$ cat src/rtl/mul_recon.sv
// mul_recon: rebuilds a dividend from quotient, divisor and remainder using an N-cycle shift-add.
// Errors short-circuit straight to DONE. done is registered one cycle behind the DONE state.
module mul_recon #(
   parameter int N = 4
) (
   input  logic           clk,
   input  logic           rst,
   input  logic           start,
   input  logic [N-1:0]   quotient,
   input  logic [N-1:0]   divisor,
   input  logic [N-1:0]   remainder,
   output logic           busy,
   output logic           done,
   output logic [2*N-1:0] result,
   output logic [N-1:0]   dividend,
   output logic           overflow,
   output logic           error_div,
   output logic           error_rem
);
   localparam int CW = $clog2(N + 1);
   typedef enum logic [1:0] {IDLE, RUN, DONE} state_t;
   state_t         state, nxt;
   logic [2*N-1:0] acc, d_sh, acc_nxt;
   logic [N-1:0]   q_sh;
   logic [CW-1:0]  cnt;
   logic           bad_div, bad_rem, last;
   always_comb begin
      bad_div = divisor == '0;
      bad_rem = !bad_div && remainder >= divisor;
      acc_nxt = acc + (q_sh[0] ? d_sh : '0);
      last    = cnt == CW'(N - 1);
      nxt     = state == IDLE ? (start ? ((bad_div || bad_rem) ? DONE : RUN) : IDLE) :
                state == RUN  ? (last ? DONE : RUN) : IDLE;
   end
   assign busy     = state != IDLE;
   assign dividend = result[N-1:0];
   // Divisor is pre-shifted and quotient consumed LSB first, so no variable shifter is needed.
   always_ff @(posedge clk) begin
      if (rst) begin
         state     <= IDLE;
         acc       <= '0;
         d_sh      <= '0;
         q_sh      <= '0;
         cnt       <= '0;
         done      <= 1'b0;
         result    <= '0;
         overflow  <= 1'b0;
         error_div <= 1'b0;
         error_rem <= 1'b0;
      end else begin
         state <= nxt;
         done  <= state == DONE;
         if (state == IDLE && start) begin
            acc  <= {{N{1'b0}}, remainder};
            d_sh <= {{N{1'b0}}, divisor};
            q_sh <= quotient;
            cnt  <= '0;
            if (bad_div || bad_rem) begin
               result    <= '0;
               overflow  <= 1'b0;
               error_div <= bad_div;
               error_rem <= bad_rem;
            end
         end else if (state == RUN) begin
            acc  <= acc_nxt;
            d_sh <= d_sh << 1;
            q_sh <= q_sh >> 1;
            cnt  <= cnt + CW'(1);
            if (last) begin
               result    <= acc_nxt;
               overflow  <= |acc_nxt[2*N-1:N];
               error_div <= 1'b0;
               error_rem <= 1'b0;
            end
         end
      end
   end
endmodule

$ cat config.mk
export PLATFORM = ihp-sg13g2
export DESIGN_NAME = mul_recon
export DESIGN_NICKNAME = d
export VERILOG_FILES = /design/src/rtl/mul_recon.sv
export SDC_FILE = /design/constraint.sdc
export NUM_CORES = 1
export LEC_CHECK = 0
export ABC_CLOCK_PERIOD_IN_PS = 1900
export BUFFER_PORTS_ARGS = -buffer_cell sg13g2_buf_2
export CELL_PAD_IN_SITES_DETAIL_PLACEMENT = 0
export CELL_PAD_IN_SITES_GLOBAL_PLACEMENT = 1
export CORE_ASPECT_RATIO = 0.6
export CORE_MARGIN = 20
export CORE_UTILIZATION = 42
export DETAILED_ROUTE_END_ITERATION = 12
export PLACE_DENSITY = 0.72
export SYNTH_ARGS = -nofsm -noshare
export SYNTH_HDL_FRONTEND = slang
export SYNTH_SLANG_ARGS = --single-unit
$ cat constraint.sdc
create_clock -name clk -period 1.9 [get_ports clk]
set_input_delay 0.19 -clock clk [delete_from_list [all_inputs] [get_ports clk]]
set_output_delay 0.19 -clock clk [all_outputs]
set_load 0.05 [all_outputs]
==> results.md, run 1 <==
- The cell count after synthesis is 289.
- The area growth from synthesis to layout is 15.5%.
- Summed over all instances, the cell type with the most area after synthesis is dfrbpq_1.
- The post-route antenna net violation count is 0.
- The final max-slew violation count came to 0.
- In the final layout, the multi-input gates occupy 2150 um2.
- After routing, the total negative slack on setup checks comes to 0 ps.
- The clock input transition at the sequential cells of the worst setup and hold paths is 40 ps.
- The later pin in the worst-skew pair is clocked with a latency of 230 ps.
- Global routing finished with a remaining overflow of 0.
- The number of violations reported at the end of detailed-routing iteration 0 is 116.
- The minimum clock period after layout is 1510 ps.
- The maximum fanout along the worst path is 5.
- The run finished with clean final reports.
- The share of synthesized area in the top cell type comes to 43.3%.
- The clock arrives with 8.65 ps of skew.
- STA classifies the critical path endpoint as a flip-flop.
- Summing over every cut layer, the via total after detailed routing is 2,066.
- In this run, synthesis produced a sequential element count of 37.
- Timing would allow up to 664 MHz.
- After detailed routing, the total wire length is 8560 um.
- The first-pass iteration count of the detailed router is 4.
- The startpoint type of the worst setup path is a flip-flop.
- The count of pins on the block boundary is 32.
- The mean instance size in the synthesized netlist is 14.5 um2.
- The dominant synthesized flop cell is dfrbpq_1.
- The post-layout net count is 382.
- The area of placed instances is 4690 um2.
- In this run the tool buffered the top-level ports with 31 buffer cells.
- The tree built by TritonCTS fans out to 37 sinks.
- After detailed routing, the number of remaining DRC violations is 0.
- Dividing the detail-routed via count by the number of cells gives 5.61.
- For this configuration, the core starts out at a cell density of 45.3%.
- Setup repair after global routing left no endpoint under its margin.
- The sequential fraction of the synthesis area is 43.3%.
- The maximum level of the CTS H-tree is 3.
- Headroom to the max-slew limit came out at 83.9%.
- The analysis attributes to cell leakage a power of 0.287 uW.
- Dividing the detail-routed wire length by the instance count gives 23.3 um.
- Dividing the final minimum period by the clock period gives 79.2%.
- The required time of the critical path is 2000 ps.
- The signal on the critical path passes through nand2_2 -> o21ai_1 -> a21o_2 -> a22oi_1 -> xnor2_1 -> xnor2_1 -> o21ai_1.
- The final setup violation count is 0.
- The filler cells instantiated in the layout total 559.
- After synthesis, the netlist uses 33 different library cells.
- The arrival time at the worst endpoint is 1600 ps.
- The width of the die is 169 um.
- The most instantiated library cell after synthesis is nand2_1.
- The share of post-route cells with drive strength above 1 is 13.0%.
- The final number of hold-violating endpoints is 0.
- The final design instance area without fill is 4830 um2.
- The number of hold-repair buffers added at the cts stage is 0.
- The number of warnings printed during yosys synthesis is 1.
- The first global-routing pass estimated 13,600 um of wire.
- The cell type of the slowest stage on the worst timing path is o21ai_1.
- The synthesized netlist occupies a cell area of 4180 um2.
- In the final layout, flip-flops and latches occupy 1810 um2.
- The global-route total usage across every layer is 6.17%.
- The critical path's largest stage delay is 260 ps.
- Counting the buffers created by CTS gives 9.
- After synthesis, the cell types taking the most area are dfrbpq_1 43%, nand2_1 7.8%, a21oi_1 7.6%, nor2_1 4.7%, xnor2_1 4.5%.
- The maximum root-to-sink buffer count is 2.
- The ratio of total power to cell area is 343 nW/um2.
- The via count of the first global-routing pass came to 2,251.
- The number of buffers and inverters on the critical path is 0.
- By count the netlist is led by 45 x nand2_1, 37 x dfrbpq_1, 35 x a21oi_1.
- The wire-length estimate of the detail-placed layout is 6770 um.
- Among cell families on the critical path, the largest total delay comes from compound AO/OA/AOI/OAI gates.
- The die covers 19,800 um2.
- Row generation in the floorplan step produced 19 rows.
- The number of antenna violations at the first check in global routing is 0.
- Entering global routing, the biggest net connects 9 pins.
- The post-layout utilization of the core is 52.3%.
- The path type of the worst min-delay path is input port to flip-flop.
- The count of instances resized after the clock tree is built is 0.
- The overall die height is 117 um.
- The critical path is of the flip-flop to flip-flop type.
- Max-cap violations in this run came to 0.
- The actual slew at the worst max-slew pin is 403 ps.
- The antenna cell count is 0.
- Routability-driven placement finished with a final weighted congestion of 0.485.
- The CTS tree is done.
- VDD sags by at most 16,100 uV.
- The library cell used as clock root buffer is buf_4.
- The max-fanout violation count was 0.
- For this floorplan the total number of well-tap instances is 0.
- The buffer count from post-CTS setup fixing is 0.
- The floorplan step defined a core boundary enclosing 9240 um2.
## metrics by stage
step	hold slack (ps)	setup WS, ps	power, uW	std cells
2_1_floorplan	260	618	1240	325
3_3_place_gp	280	474	1300	356
3_5_place_dp	283	416	1300	356
4_1_cts	116	388	1670	368
5_1_grt	98.9	264	1730	368
6_report	129	395	1660	368
## tightest hold or removal path, stage by stage
cell and delay [ps]:
buf_2 60, nand2_1 30, a21oi_1 50
## report_power, final
part           internal [uW]  total [uW]  switching (uW)
registers               1090        1110            23.1
logic                   60.4         177             117
clock network            178         368             189
## state kept, by name, indices dropped and copies added, names as in the netlist
signal,count
acc,8
d_sh,8
result,8
q_sh,4
cnt,3
state,2
done,1
error_div,1
error_rem,1
overflow,1
## kinds of logic after synthesis
kind of cell	after synthesis	synth area share, %
simple gates	130	26.1
buf+inv	26	5.07
flops	37	43.3
compound gates	73	17.2
other cells	1	0.173
xor+xnor	18	6.25
mux	4	1.82
## worst paths after layout
kind                                from                      to  slack, ps  depth (start not counted)
setup / recovery    d_sh[0]$_SDFFE_PP0P_  result[6]$_SDFFE_PP0P_        390                          7
hold / removal               quotient[3]    q_sh[3]$_SDFFE_PP0P_        130                          3
setup reg to reg    d_sh[0]$_SDFFE_PP0P_  result[6]$_SDFFE_PP0P_        390                          7
hold reg to reg   result[6]$_SDFFE_PP0P_  result[6]$_SDFFE_PP0P_        290                          2
## cells in the final DEF, fill, tap and decap left out, types with 8 or more instances in the layout
cell       n
buf_4      9
a21oi_1   35
a22oi_1   14
buf_2     31
nor2_1    27
o21ai_1   17
dfrbpq_1  37
and2_1     8
tiehi     37
nand2_1   45
nor3_1    14
nand3_1   14
xnor2_1   13
buf_1     17
inv_1     12
## cell type report
type	count	area share, %
Tie cell	37	5.56
Timing Repair Buffer	48	8.37
Multi-Input combinational cell	225	44.5
Clock buffer	9	2.70
Clock inverter	3	0.338
Sequential cell	37	37.5
Inverter	9	1.01
## routing by layer
| metal | share of wire (%) | vias up | GRT usage (%) | wire length [um] |
|---|---|---|---|---|
| Metal1 | - | 1138 | - | - |
| Metal2 | 47 | 900 | 13.5 | 4000 |
| Metal3 | 52 | 28 | 11.4 | 4410 |
| Metal4 | 1.7 | 0 | 0 | 143 |
| Metal5 | 0 | - | 0 | 0 |
Note: power is estimated with default switching activity, not from simulation.
==> run 2: changes to the inputs <==
==> config.mk (replaced) <==
export PLATFORM = ihp-sg13g2
export DESIGN_NAME = mul_recon
export DESIGN_NICKNAME = d
export VERILOG_FILES = /design/src/rtl/mul_recon.sv
export SDC_FILE = /design/constraint.sdc
export NUM_CORES = 1
export LEC_CHECK = 0
export ABC_CLOCK_PERIOD_IN_PS = 1350
export BUFFER_PORTS_ARGS = -buffer_cell sg13g2_buf_2
export CELL_PAD_IN_SITES_DETAIL_PLACEMENT = 0
export CELL_PAD_IN_SITES_GLOBAL_PLACEMENT = 1
export CORE_ASPECT_RATIO = 0.6
export CORE_MARGIN = 20
export CORE_UTILIZATION = 41
export DETAILED_ROUTE_END_ITERATION = 12
export PLACE_DENSITY = 0.73
export SYNTH_ARGS = -nofsm -noshare
export SYNTH_HDL_FRONTEND = slang
export SYNTH_SLANG_ARGS = --single-unit
==> constraint.sdc (replaced) <==
create_clock -name clk -period 1.35 [get_ports clk]
set_input_delay 0.135 -clock clk [delete_from_list [all_inputs] [get_ports clk]]
set_output_delay 0.135 -clock clk [all_outputs]
set_load 0.05 [all_outputs]
==> run 2 against run 1 <==
Net effect: total power rose by 43%; critical path depth rose by 1; clock skew fell by 1.7 ps; register-to-register slack got worse by 370 ps; combinational power rose by 63%; global-route usage fell by 0.27 points; fmax rose by 13%; sequential share of layout area fell by 1.9 points; sequential power rose by 41%; critical endpoint is now result[7]$_SDFFE_PP0P_.
==> results.md, run 2 (synthesized netlist as in run 1, its figures left out) <==
- The final critical-path share of the clock period is 98.5% (was 79.2%).
- The startpoint type of the worst setup path was a flip-flop (unchanged).
- The final estimated routing congestion in global placement is 0.475 (was 0.485).
- Registers with the highest flip-flop counts: acc: 8 flops, d_sh: 8 flops, result: 8 flops (unchanged).
- The area of placed instances is 4880 um2 (was 4690 um2).
- The total grt overflow is 0 (unchanged).
- The per-cell routed wire length is 21.7 um (was 23.3 um).
- The number of tap cells added at floorplan is 0 (unchanged).
- Commonest non-fill, non-tap cells in the layout: 45 x nand2_1, 38 x buf_1, 37 x tiehi, 37 x buf_2, 33 x a21oi_1 (was 45 x nand2_1, 37 x dfrbpq_1, 37 x tiehi, 35 x a21oi_1, 31 x buf_2).
- The layout overhead on the synthesized area is 22.2% (was 15.5%).
- The minimum clock period after layout is 1330 ps (was 1510 ps).
- The post-route antenna net violation count is 0 (unchanged).
- The leakage power total is 0.280 uW (was 0.287 uW).
- The CTS tree is done (unchanged).
- The share of post-route cells with drive strength above 1 is 16.9% (was 13.0%).
- The sum of Metal3 wire segment lengths after detailed routing is 4640 um (was 4410 um).
- The clock input transition at the sequential cells of the worst setup and hold paths is 40 ps (about the same).
- The post-layout net count is 410 (was 382).
- The pin count of the biggest net entering global routing is 9 (unchanged).
- The path type of the worst min-delay path was input port to flip-flop (unchanged).
- The actual slew at the worst max-slew pin came to 365 ps (was 403 ps).
- The maximum clock skew at final layout is 6.92 ps (was 8.65 ps).
- The number of antenna violations at the first check in global routing is 0 (unchanged).
- The ratio of total power to cell area is 465 nW/um2 (was 343 nW/um2).
- The final number of hold-violating endpoints is 0 (unchanged).
- The arrival time at the worst endpoint is 1430 ps (was 1600 ps).
- The maximum resistive drop on vdd is 4960 uV (was 16,100 uV).
- The critical path's largest stage delay is 210 ps (was 260 ps).
- The average vias per placed instance is 5.60 (was 5.61).
- The first-pass iteration count of the detailed router was 4 (unchanged).
- Result of the run: completed (unchanged).
- The Metal4 wirelength from detailed routing is 150 um (was 143 um).
- The family of cells with the greatest summed delay on the critical path was compound AO/OA/AOI/OAI gates (unchanged).
- The count of pins on the block boundary is 32 (unchanged).
- The headroom to the max-slew limit is 85.5% (was 83.9%).
- The estimated wirelength of the detail-placed design was 6750 um (was 6770 um).
- The cell row count is 19 (unchanged).
- The number of buffers and inverters on the critical path came to 1 (was 0).
- The routed wire length is 8590 um (was 8560 um).
- The via count of the first global-routing pass is 2,263 (was 2,251).
- The final design instance area without fill is 5110 um2 (was 4830 um2).
- The maximum root-to-sink buffer count was 2 (unchanged).
- The antenna cell count is 0 (unchanged).
- The routed length on Metal2 was 3800 um (was 4000 um).
- The clock sink count is 37 (unchanged).
- The width of the die is 170 um (was 169 um).
- The total number of vias was 2,219 (was 2,066).
- The overall die height is 118 um (was 117 um).
- The count of port buffers added during placement came to 31 (unchanged).
- The kind of capture point of the worst setup path is a flip-flop (unchanged).
- The max-fanout violation count came to 0 (unchanged).
- The critical path class is flip-flop to flip-flop (unchanged).
- The number of violations reported at the end of detailed-routing iteration 0 came to 87 (was 116).
- Crit path cell chain: a221oi_1 -> nor3_2 -> a21o_2 -> a22oi_1 -> buf_2 -> mux2_2 -> o21ai_1 -> a21oi_1 (was nand2_2 -> o21ai_1 -> a21o_2 -> a22oi_1 -> xnor2_1 -> xnor2_1 -> o21ai_1).
- The setup TNS after final layout is 0 ps (unchanged).
- The required time of the critical path is 1450 ps (was 2000 ps).
- The number of CTS-inserted buffers came to 9 (unchanged).
- The initial standard-cell utilization of the core is 44.8% (was 45.3%).
- The library cell used as clock root buffer is buf_4 (unchanged).
- The final max-slew violation count came to 0 (unchanged).
- The standard cell core area is 9340 um2 (was 9240 um2).
- The max-capacitance violation count is 0 (unchanged).
- The highest clock rate is 752 MHz (was 664 MHz).
- The most common cell after layout, fill and taps aside is nand2_1 (unchanged).
- The number of hold-repair buffers added at the cts stage is 0 (unchanged).
- The maximum fanout along the worst path is 5 (unchanged).
- The clock insertion delay at the later pin of the skew report is 230 ps (about the same).
- The die outline area was 20,200 um2 (was 19,800 um2).
- The wire length of the first global-routing pass is 13,400 um (was 13,600 um).
- The final setup violation count came to 0 (unchanged).
- The cell type of the slowest stage on the worst timing path is dfrbpq_2 (was o21ai_1).
- The number of remaining DRC errors is 0 (unchanged).
- Unrepaired setup endpoints after global routing: yes (was no).
- The maximum level of the CTS H-tree is 3 (unchanged).
- The global-route total usage across every layer is 5.90% (was 6.17%).
## run 2: power breakdown
| group | internal, uW | total (uW) | switching, uW |
|---|---|---|---|
| clock network | 251 | 530 | 279 |
| logic | 107 | 289 | 182 |
| registers | 1540 | 1560 | 22.9 |
| total | 1890 | 2380 | 484 |
## run 2: worst reg2reg max path, delay by kind of cell (launching register included)
kind / cells / stage delay [ps]
AO/OA/AOI/OAI: 5 / 600
AND/OR/NAND/NOR: 1 / 70
multiplexers: 1 / 190
buffers and inverters: 1 / 130
flip-flops: 1 / 210
## run 2: layout make-up
| type | count | area [um2] |
|---|---|---|
| clock buffer | 9 | 131 |
| clock inverter | 3 | 16.3 |
| fill | 564 | 4230 |
| inverter | 9 | 49.0 |
| multi-input combinational | 225 | 2190 |
| sequential | 37 | 1820 |
| tie | 37 | 269 |
| timing repair buffer | 76 | 635 |
## run 2: worst paths after layout
path / from / to / slack (ps) / cells after the start
hold reg to reg: state[0]$_SDFF_PP0_ / done$_SDFF_PP0_ / 280 / 1
hold / removal: quotient[3] / q_sh[3]$_SDFFE_PP0P_ / 80 / 3
setup / recovery: acc[1]$_SDFFE_PP0P_ / result[7]$_SDFFE_PP0P_ / 20 / 8
setup reg to reg: acc[1]$_SDFFE_PP0P_ / result[7]$_SDFFE_PP0P_ / 20 / 8
## run 2: stage by stage
stage | hold slack [ps] | power [uW] | setup WS [ps] | utilization (%) | instances
floorplan | 241 | 1750 | 67.9 | - | 325
global route | 63.9 | 2470 | -66.6 | 54.7 | 396
global placement | 273 | 1850 | 22.4 | 52.3 | 380
detailed placement | 268 | 1850 | -18.9 | 52.3 | 380
finish | 81.6 | 2380 | 20.3 | 54.7 | 396
CTS | 64.3 | 2390 | 9.07 | 53.9 | 392
## run 2: repair_timing
item | 4_1_cts | 5_1_grt
pin swaps | 0 | 15
setup buffers | 0 | 4
endpoints found under the hold margin | 0 | 0
endpoints found under the setup margin | 5 | 12
resized for setup | 2 | 13
## run 2: layer usage
layer	up-vias	share of wire (%)	track usage, %
Metal1	1195	-	-
Metal4	0	1.7	0
Metal5	-	0	0
Metal2	981	44	12.0
Metal3	43	54	11.6
